[config.mk]
export PLATFORM = ihp-sg13g2
export DESIGN_NAME = rstn_seq
export DESIGN_NICKNAME = d
export VERILOG_FILES = /design/src/rtl/rstn_seq.sv
export SDC_FILE = /design/constraint.sdc
export NUM_CORES = 1
export LEC_CHECK = 0
export BUFFER_PORTS_ARGS = -buffer_cell sg13g2_buf_4
export CELL_PAD_IN_SITES_DETAIL_PLACEMENT = 0
export CELL_PAD_IN_SITES_GLOBAL_PLACEMENT = 2
export CORE_AREA = 20 20 96 99
export CTS_BUF_LIST = sg13g2_buf_8
export CTS_CLUSTER_SIZE = 4
export DETAILED_ROUTE_END_ITERATION = 7
export DIE_AREA = 0 0 116 119
export PLACE_DENSITY_LB_ADDON = 0.1
export REMOVE_ABC_BUFFERS = 1
export SLEW_MARGIN = 20
export SYNTH_ARGS = -nofsm -noshare
export SYNTH_HDL_FRONTEND = slang
export SYNTH_SLANG_ARGS = --single-unit
export TNS_END_PERCENT = 50
[constraint.sdc]
create_clock -name clk -period 1.2 [get_ports clk]
set_input_delay 0.18 -clock clk [delete_from_list [all_inputs] [get_ports clk]]
set_output_delay 0.18 -clock clk [all_outputs]
set_load 0.05 [all_outputs]
[src/rtl/rstn_seq.sv]
// Reset controller: synchronises and merges reset requests, stretches the reset,
// then releases NUM_OUT active-low resets in order and records the reset cause.
module rstn_seq #(
  parameter int NUM_SRC     = 4,
  parameter int NUM_OUT     = 3,
  parameter int SYNC_STAGES = 2,
  parameter int HOLD_CYCLES = 16,
  parameter int STEP_CYCLES = 8
) (
  input  logic               clk,
  input  logic               rst,
  input  logic [NUM_SRC-1:0] rstn_src,
  input  logic [NUM_SRC-1:0] src_mask,
  input  logic               sw_rst_req,
  input  logic               cause_clr,
  output logic [NUM_OUT-1:0] rstn_out,
  output logic               rst_done,
  output logic [NUM_SRC:0]   rst_cause
);

  localparam int CNT_MAX = (HOLD_CYCLES > STEP_CYCLES) ? HOLD_CYCLES : STEP_CYCLES;
  localparam int CNT_W   = (CNT_MAX > 1) ? $clog2(CNT_MAX) : 1;
  localparam int IDX_W   = (NUM_OUT > 1) ? $clog2(NUM_OUT) : 1;

  localparam logic [CNT_W-1:0] HOLD_LAST = CNT_W'(HOLD_CYCLES - 1);
  localparam logic [CNT_W-1:0] STEP_LAST = CNT_W'(STEP_CYCLES - 1);
  localparam logic [IDX_W-1:0] IDX_LAST  = IDX_W'(NUM_OUT - 1);

  typedef enum logic [1:0] {HOLD, SEQ, RUN} state_t;

  state_t               state_q, state_d;
  logic [CNT_W-1:0]     cnt_q, cnt_d;
  logic [IDX_W-1:0]     idx_q, idx_d;
  logic [NUM_OUT-1:0]   out_d;
  logic                 done_d;
  logic [NUM_SRC:0]     cause_d;

  logic [SYNC_STAGES-1:0] sync_q [NUM_SRC];
  logic [NUM_SRC-1:0]     sync_out;
  logic [NUM_SRC-1:0]     src_req;
  logic                   req_any;

  // Chains clear to 0 so every source looks asserted straight out of reset
  always_ff @(posedge clk) begin
    for (int i = 0; i < NUM_SRC; i++) begin
      if (rst) sync_q[i] <= '0;
      else     sync_q[i] <= {sync_q[i][SYNC_STAGES-2:0], rstn_src[i]};
    end
  end

  always_comb begin
    sync_out = '0;
    for (int i = 0; i < NUM_SRC; i++) sync_out[i] = sync_q[i][SYNC_STAGES-1];
  end

  assign src_req = ~sync_out & src_mask;
  assign req_any = (|src_req) | sw_rst_req;

  always_comb begin
    state_d = state_q;
    cnt_d   = cnt_q;
    idx_d   = idx_q;
    out_d   = rstn_out;
    done_d  = rst_done;
    cause_d = rst_cause;

    // Clear first so a simultaneous new cause survives it
    if (cause_clr) cause_d = '0;
    if (state_q != HOLD) cause_d = cause_d | {sw_rst_req, src_req};

    case (state_q)
      HOLD: begin
        if (req_any) begin
          cnt_d = '0;
        end else if (cnt_q == HOLD_LAST) begin
          state_d  = SEQ;
          out_d[0] = 1'b1;
          cnt_d    = '0;
          idx_d    = '0;
        end else begin
          cnt_d = cnt_q + 1'b1;
        end
      end
      SEQ: begin
        if (req_any) begin
          state_d = HOLD;
          out_d   = '0;
          cnt_d   = '0;
        end else if (cnt_q == STEP_LAST) begin
          if (idx_q != IDX_LAST) begin
            idx_d = idx_q + 1'b1;
            cnt_d = '0;
            for (int k = 0; k < NUM_OUT; k++) begin
              if (k == int'(idx_q) + 1) out_d[k] = 1'b1;
            end
          end else begin
            state_d = RUN;
            done_d  = 1'b1;
          end
        end else begin
          cnt_d = cnt_q + 1'b1;
        end
      end
      RUN: begin
        if (req_any) begin
          state_d = HOLD;
          out_d   = '0;
          done_d  = 1'b0;
          cnt_d   = '0;
        end
      end
      default: state_d = HOLD;
    endcase
  end

  always_ff @(posedge clk) begin
    if (rst) begin
      state_q   <= HOLD;
      cnt_q     <= '0;
      idx_q     <= '0;
      rstn_out  <= '0;
      rst_done  <= 1'b0;
      rst_cause <= '0;
    end else begin
      state_q   <= state_d;
      cnt_q     <= cnt_d;
      idx_q     <= idx_d;
      rstn_out  <= out_d;
      rst_done  <= done_d;
      rst_cause <= cause_d;
    end
  end

endmodule
Word-level counts from Yosys, hierarchy flattened

Memory sizes are Yosys's and may differ from the RTL's.
Index checks and enable logic that the tools add are counted.
W data, S select, Z words.

Flip-flop bits (word level): 17
RAM bits: 8
Input port bits: 12
Output and inout bits: 9
Word-level logic and storage cells: 100
Memories kept: 1

Memories:

| memory | depth | width | rd ports | clocked after memory_dff | write ports | line | text |
|---|---|---|---|---|---|---|---|
| sync_q | 4     | 2     | 4        | 0                        | 4           | 38   | `logic [SYNC_STAGES-1:0] sync_q [NUM_SRC];` |

Add/sub/neg operators: 3
Equality and inequality tests: 21
Mux-type cells: 45
Bitwise operators: 8
Reductions and logical operators: 14

Operators by type and width:

| cell                  | count |
|---|---|
| $eq A2 B32 Y1 const A | 1 |
| $logic_not A32 Y1     | 1 |
| $mux W2               | 15 |
| $mux W4               | 6 |
| $reduce_and A5 Y1     | 4 |
| $ne A3 B3 Y1 const B  | 6 |
| $ne A2 B2 Y1 const B  | 8 |
| $mux W1               | 12 |
| $mux W3               | 4 |
| $pmux W4 S3           | 1 |
| $mux W5               | 2 |
| $pmux W2 S2           | 2 |
| $reduce_and A7 Y1     | 1 |
| $pmux W2 S3           | 1 |
| $reduce_and A6 Y1     | 1 |
| $reduce_bool A2 Y1    | 3 |
| $or A1 B1 Y1          | 5 |
| $or A5 B5 Y5          | 1 |
| $add A4 B1 Y4 const B | 1 |
| $and A4 B4 Y4         | 1 |
| $eq A4 B3 Y1 const B  | 1 |
| $eq A4 B4 Y1 const B  | 1 |
| $ne A4 B4 Y1 const B  | 1 |
| $not A4 Y4            | 1 |
| other kinds (11)      | 11 |

Longest topological paths before layout

Gate-level depths: netlist of run 1.

Depth after elaboration: 7
Mapped depth: 5
Gate-level depth less buffers: 5

Worst setup path before layout of run 1

Ideal clock, no wire load.

Path type: register to register
Start: register cnt_q[0]
End: register cnt_q[2]
Library setup time: 0.138 ns
Data arrival time: 0.812 ns
Data required time: 1.062 ns
Path slack: 0.250 ns
Cell stages (with the launch flop): 6
Path buffers: 0
Period minus slack after synthesis: 0.950 ns
Cell sequence: dfrbpq_1 and3_1 nand3_1 nor3_2 o21ai_1 a221oi_1

Word-level cells in the longest chain between the ends: 4
Elaborated cells on any way between the ends: 10
Those cells by class: 1 x add/sub; 3 x eq/ne; 5 x mux; 1 x reduce/logical

RTL lines:

| item                                        | line    | text |
|---|---|---|
| from (decl)                                 | 32      | `logic [CNT_W-1:0] cnt_q, cnt_d;` |
| from (signal assigned)                      | 126     | `cnt_q <= cnt_d;` |
| $add A4 B1 Y4, or another cell as far along | 81, 101 |  |
| $mux W4 (on tied branches)                  | 89, 75  |  |
| $mux W4 (on tied branches)                  | 85, 73  |  |
| $pmux W4 S3                                 | 71      | `case (state_q)` |

Parallel ways exist; a longest one is shown, timed or not.
A chain may end at the register's enable or synchronous reset.

Worst setup path in the final report of run 1

Start: register cnt_q[1]
End: register cnt_q[2]

The elaborated chain is that of the path after synthesis.

==> run metrics, run 1 <==
status=completed; Post-CTS Setup Bufs=0; Worst Clk Skew=0.00258 ns; worst vdd ir=3.01 mV; Worst path top cell family by delay=simple AND/OR/NAND/NOR gates; die height=119 µm; Synth Cell Area=0.00211 mm²; Die W=116 µm; total CTS buffers=5; cts repair resizes=0; Worst-Margin Slew=0.190 ns; Ys Warns=1; Design Power=1.73 mW; post-DP HPWL=2800 µm; first-pass GRT wire length=5900 µm; hold-fix buffer count after cts=0; share of cells above drive strength 1=16.9%; Crit Path Max Fanout=5; Finished Core Util=47.7%; Tapcells=0; DRC=0; pin count of the biggest net entering global routing=9; CP peak stage delay=0.21 ns; CTS tree=done; vias per cell=5.29; row cnt=20; most common cell in the netlist=dfrbpq_1; distinct cell type count after synthesis=28; pwr dens=633 mW/mm²; Setup-failing EPs final=0; max-fanout violation count=0; Max Cap Violations=0; final WL=3560 µm; insertion delay to the later sink of the worst-skew pair=0.14 ns; area leader, netlist=dfrbpq_1; Hold Violations, Final=0; crit path buf inv count=0; Finished Layout Cells=177; CTS root buffer=buf_8; top post-synthesis cells by count=dfrbpq_1 (25), nor2b_1 (14), o21ai_1 (11), a21oi_1 (10); ANT cells=0; antenna-violating nets left=0; vias in the first global route=1015; hold crit path type=in2reg; total track usage=3.93%; Critical Setup Path Class=reg2reg; vias=936; Initial Utilization=36.8%; Worst Path Required=1.21 ns; Final Max Slew Viols=0; filler instances=354; Total Nets Final=188; wire length per cell=20.1 µm; drt first pass iters=3; Critical Path Slowest Stage Cell=dfrbpq_1; First DRT Iteration DRCs=12; H-tree depth=2; share of the synthesized area in the top cell type=58.0%; placer's final routability congestion estimate=0.505; Crit. End Element=flop; Fmax achieved=939 MHz; Tcrit/Tclk final=88.7%; Mean Syn Cell Area=17.6 µm²; slew margin rel.=92.4%; P&R area growth vs syn=29.4%; GRT overflow=0; Setup TNS=0 ns; Mapped Cells=120; die area=0.0138 mm²; top_reg_cell synth=dfrbpq_1; dpl cells=169; Ports=21; largest cells by area after synthesis=dfrbpq_1 (58%), nor2b_1 (6.0%), o21ai_1 (4.7%), a21oi_1 (4.3%), nand3_1 (3.4%); core area=0.00573 mm²; register clock-pin slew on the reported worst setup and hold paths=0.03 ns; crit-path cells=and3_1 -> nand3_1 -> nor3_2 -> o21ai_1 -> a221oi_1; Seq/Total Area, Yosys=58.0%; PortBufs=20; unrepaired setup endpoints after global routing=no; clk buf depth=2; initial antenna violation count=0; CTS sink count=25; Critical Path Source Type=flop; post-layout minimum cycle time=1.06 ns; Yosys reg bits=25; LEAKAGE=199 nW; Worst Path Arrival=1.07 ns
per-layer routing:
metal,global-route usage (%),share of wire [%],vias to the layer above,wire [µm]
Metal1,-,-,524,-
Metal2,9.51,52,404,1830
Metal3,6.60,48,8,1700
Metal4,0,0.70,0,25
Metal5,0,0,-,0
stage by stage:
stage / hold slack (ns) / setup WS, ns / cell area, µm²
finish: 0.188 / 0.135 / 2730
global route: 0.176 / 0.0628 / 2730
CTS: 0.181 / 0.134 / 2730
detailed placement: 0.249 / 0.0793 / 2600
global placement: 0.248 / 0.0920 / 2600
floorplan: 0.233 / 0.250 / 2240
final timing paths:
kind / start / endpoint / slack [ns] / cells after the start
worst max register to register: cnt_q[1] / cnt_q[2] / 0.14 / 5
worst max-delay path: cnt_q[1] / cnt_q[2] / 0.14 / 5
worst min-delay path: rstn_src[2] / sync_q[2][0] / 0.19 / 2
worst min register to register: sync_q[2][0] / sync_q[2][1] / 0.26 / 1
where the power goes:
group	switching (mW)	internal, mW
registers	0.00163	1.14
clock network	0.208	0.315
logic	0.0330	0.0305
total	0.243	1.49
placed cells by master (no fill, tap or decap), drive strengths merged:
master and n:
and3 2, or3 1, a22oi 5, nand3 8, nand2 7, or2 1, nand2b 2, nand4 1
nor2 9, inv 9, a221oi 1, and2 1, dfrbpq 25, a21o 1, buf 34, nor3 6
or4 2, tiehi 25, nor4 2, o21ai 11, nor2b 14, a21oi 10
flip-flops by register name, indices dropped and copies added, names as in the netlist:
register   flops
cnt_q          4
rst_done       1
rst_cause      5
sync_q         8
idx_q          2
state_q        2
rstn_out       3
layout make-up:
cell class / instances / area, µm² / share of cell area (%)
Timing Repair Buffer: 29 / 357 / 13.1
Multi-Input combinational cell: 84 / 802 / 29.3
Sequential cell: 25 / 1220 / 44.8
Clock inverter: 3 / 16.3 / 0.598
Tie cell: 25 / 181 / 6.64
Inverter: 6 / 32.7 / 1.20
Clock buffer: 5 / 118 / 4.32
cells by family after synthesis:
logic type	after synthesis	share of synthesized area, %
and+or+nand+nor	56	25.1
AOI/OAI and AO/OA	28	12.9
other	1	0.344
DFF	25	58.0
buffers and inverters	10	3.69
(Power assumes the default switching activity.)
==> inputs of run 2 (changes only) <==
Settings changed: CORE_AREA 20 20 96 99 to 20 20 93 96, DIE_AREA 0 0 116 119 to 0 0 113 116, GPL_TIMING_DRIVEN set to 0, RECOVER_POWER set to 25.
Clock period 1.2 ns to 1.32 ns, I/O delays scaled along.
==> run 2 against run 1 <==
Cell count shrank 1.1%. Sequential power decreased by 9%. Utilization up 3.4 points. Worst setup slack gained 0.040 ns. Die area is 5.0% lower. Hold slack improved by 0.016 ns. Fmax is 7.0% lower. Largest cell class unchanged.
==> run metrics, run 2 (synthesis gave the netlist of run 1 again) <==
Critical Path Source Type=flop (unchanged); Initial Utilization=40.6% (was 36.8%); Final Max Slew Viols=0 (unchanged); hold-fix buffer count after cts=0 (unchanged); vias=917 (was 936); row cnt=19 (was 20); vias in the first global route=952 (was 1015); LEAKAGE=169 nW (was 199 nW); commonest non-fill, non-tap cells in the layout=dfrbpq_1 (25), tiehi (25), buf_1 (15) (was dfrbpq_1 (25), tiehi (25), buf_4 (20)); CTS sink count=25 (unchanged); H-tree depth=2 (unchanged); ANT cells=0 (unchanged); Critical Setup Path Class=reg2reg (unchanged); CTS root buffer=buf_8 (unchanged); Tapcells=0 (unchanged); unrepaired setup endpoints after global routing=no (unchanged); Metal2 wire length=1820 µm (was 1830 µm); Design Power=1.58 mW (was 1.73 mW); clk buf depth=2 (unchanged); First DRT Iteration DRCs=24 (was 12); first-pass GRT wire length=5670 µm (was 5900 µm); drt first pass iters=4 (was 3); Setup-failing EPs final=0 (unchanged); Worst Path Arrival=1.15 ns (was 1.07 ns); top flop regs=sync_q x8, rst_cause x5, cnt_q x4 (unchanged); Crit. End Element=flop (unchanged); hold crit path type=in2reg (unchanged); cts repair resizes=0 (unchanged); Worst Clk Skew=0.00268 ns (was 0.00258 ns); filler instances=313 (was 354); post-layout minimum cycle time=1.14 ns (was 1.06 ns); area post-placement=0.00258 mm² (was 0.00260 mm²); Setup TNS=0 ns (unchanged); CTS tree=done (unchanged); Hold Violations, Final=0 (unchanged); Ports=21 (unchanged); dpl cells=167 (was 169); Post-CTS Setup Bufs=0 (unchanged); final WL=3550 µm (was 3560 µm); routed wl Metal3=1680 µm (was 1700 µm); WHS=0.204 ns (was 0.188 ns); DRC=0 (unchanged); worst vdd ir=3.71 mV (was 3.01 mV); core area=0.00521 mm² (was 0.00573 mm²); share of cells above drive strength 1=12.0% (was 16.9%); vias per cell=5.24 (was 5.29); Crit Path Max Fanout=6 (was 5); insertion delay to the later sink of the worst-skew pair=0.14 ns (about the same); Biggest register=sync_q (unchanged); Worst-Margin Slew=0.227 ns (was 0.190 ns); total track usage=4.02% (was 3.93%); max reg flops=8 (unchanged); placer's final routability congestion estimate=0.473 (was 0.505); wire length per cell=20.3 µm (was 20.1 µm); routed wl Metal4=51 µm (was 25 µm); Tcrit/Tclk final=86.7% (was 88.7%); Fmax achieved=874 MHz (was 939 MHz); pin count of the biggest net entering global routing=9 (unchanged); total CTS buffers=5 (unchanged); initial antenna violation count=0 (unchanged); max-fanout violation count=0 (unchanged); pwr dens=593 mW/mm² (was 633 mW/mm²); register clock-pin slew on the reported worst setup and hold paths=0.03 ns (about the same); final instance area=0.00266 mm² (was 0.00273 mm²); antenna-violating nets left=0 (unchanged); GRT overflow=0 (unchanged); status=completed (unchanged); die height=116 µm (was 119 µm); PortBufs=20 (unchanged); Total Nets Final=186 (was 188); die area=0.0131 mm² (was 0.0138 mm²); slew margin rel.=90.9% (was 92.4%); Die W=113 µm (was 116 µm); Finished Layout Cells=175 (was 177); Worst Path Required=1.33 ns (was 1.21 ns); Max Cap Violations=0 (unchanged); post-DP HPWL=2740 µm (was 2800 µm); P&R area growth vs syn=25.9% (was 29.4%)
-- run 2: cell type report --
type / instances / area [µm²] / area share, %
multi-input cells: 84 / 802 / 30.2
inverters: 6 / 32.7 / 1.23
clock inverters: 3 / 16.3 / 0.614
flip-flops and latches: 25 / 1220 / 46.1
tie cells: 25 / 181 / 6.83
clock buffers: 5 / 118 / 4.44
repair buffers: 27 / 283 / 10.6
-- run 2: worst paths after layout --
kind	startpoint	end	slack, ns	cells past startpoint
worst min-delay path	rstn_src[1]	sync_q[1][0]	0.20	2
worst max-delay path	cnt_q[0]	cnt_q[2]	0.18	5
worst min register to register	sync_q[0][0]	sync_q[0][1]	0.26	1
worst max register to register	cnt_q[0]	cnt_q[2]	0.18	5
-- run 2: critical path, cell delays in order (launching register included) --
cell and delay, ns:
dfrbpq_1 0.23, and3_1 0.17, nand3_1 0.17, nor3_2 0.19, o21ai_1 0.10, a221oi_1 0.15
-- run 2: where the power goes --
part	switching, mW	total [mW]	internal (mW)
clock network	0.195	0.481	0.287
logic	0.0296	0.0572	0.0275
registers	0.00168	1.04	1.04
-- run 2: stage by stage --
stage               util, %  worst slack (ns)
finish                 51.1             0.176
detailed placement     49.6             0.110
global route           51.1            0.0529
global placement       48.6             0.170
CTS                    52.2             0.164
floorplan                 -             0.370
-- run 2: per-layer routing --
| metal | vias to the layer above | part of all wire [%] | track usage [%] |
|---|---|---|---|
| Metal1 | 526 | - | - |
| Metal4 | 0 | 1.4 | 0 |
| Metal5 | - | 0 | 0 |
| Metal3 | 9 | 47 | 6.77 |
| Metal2 | 382 | 51 | 9.59 |
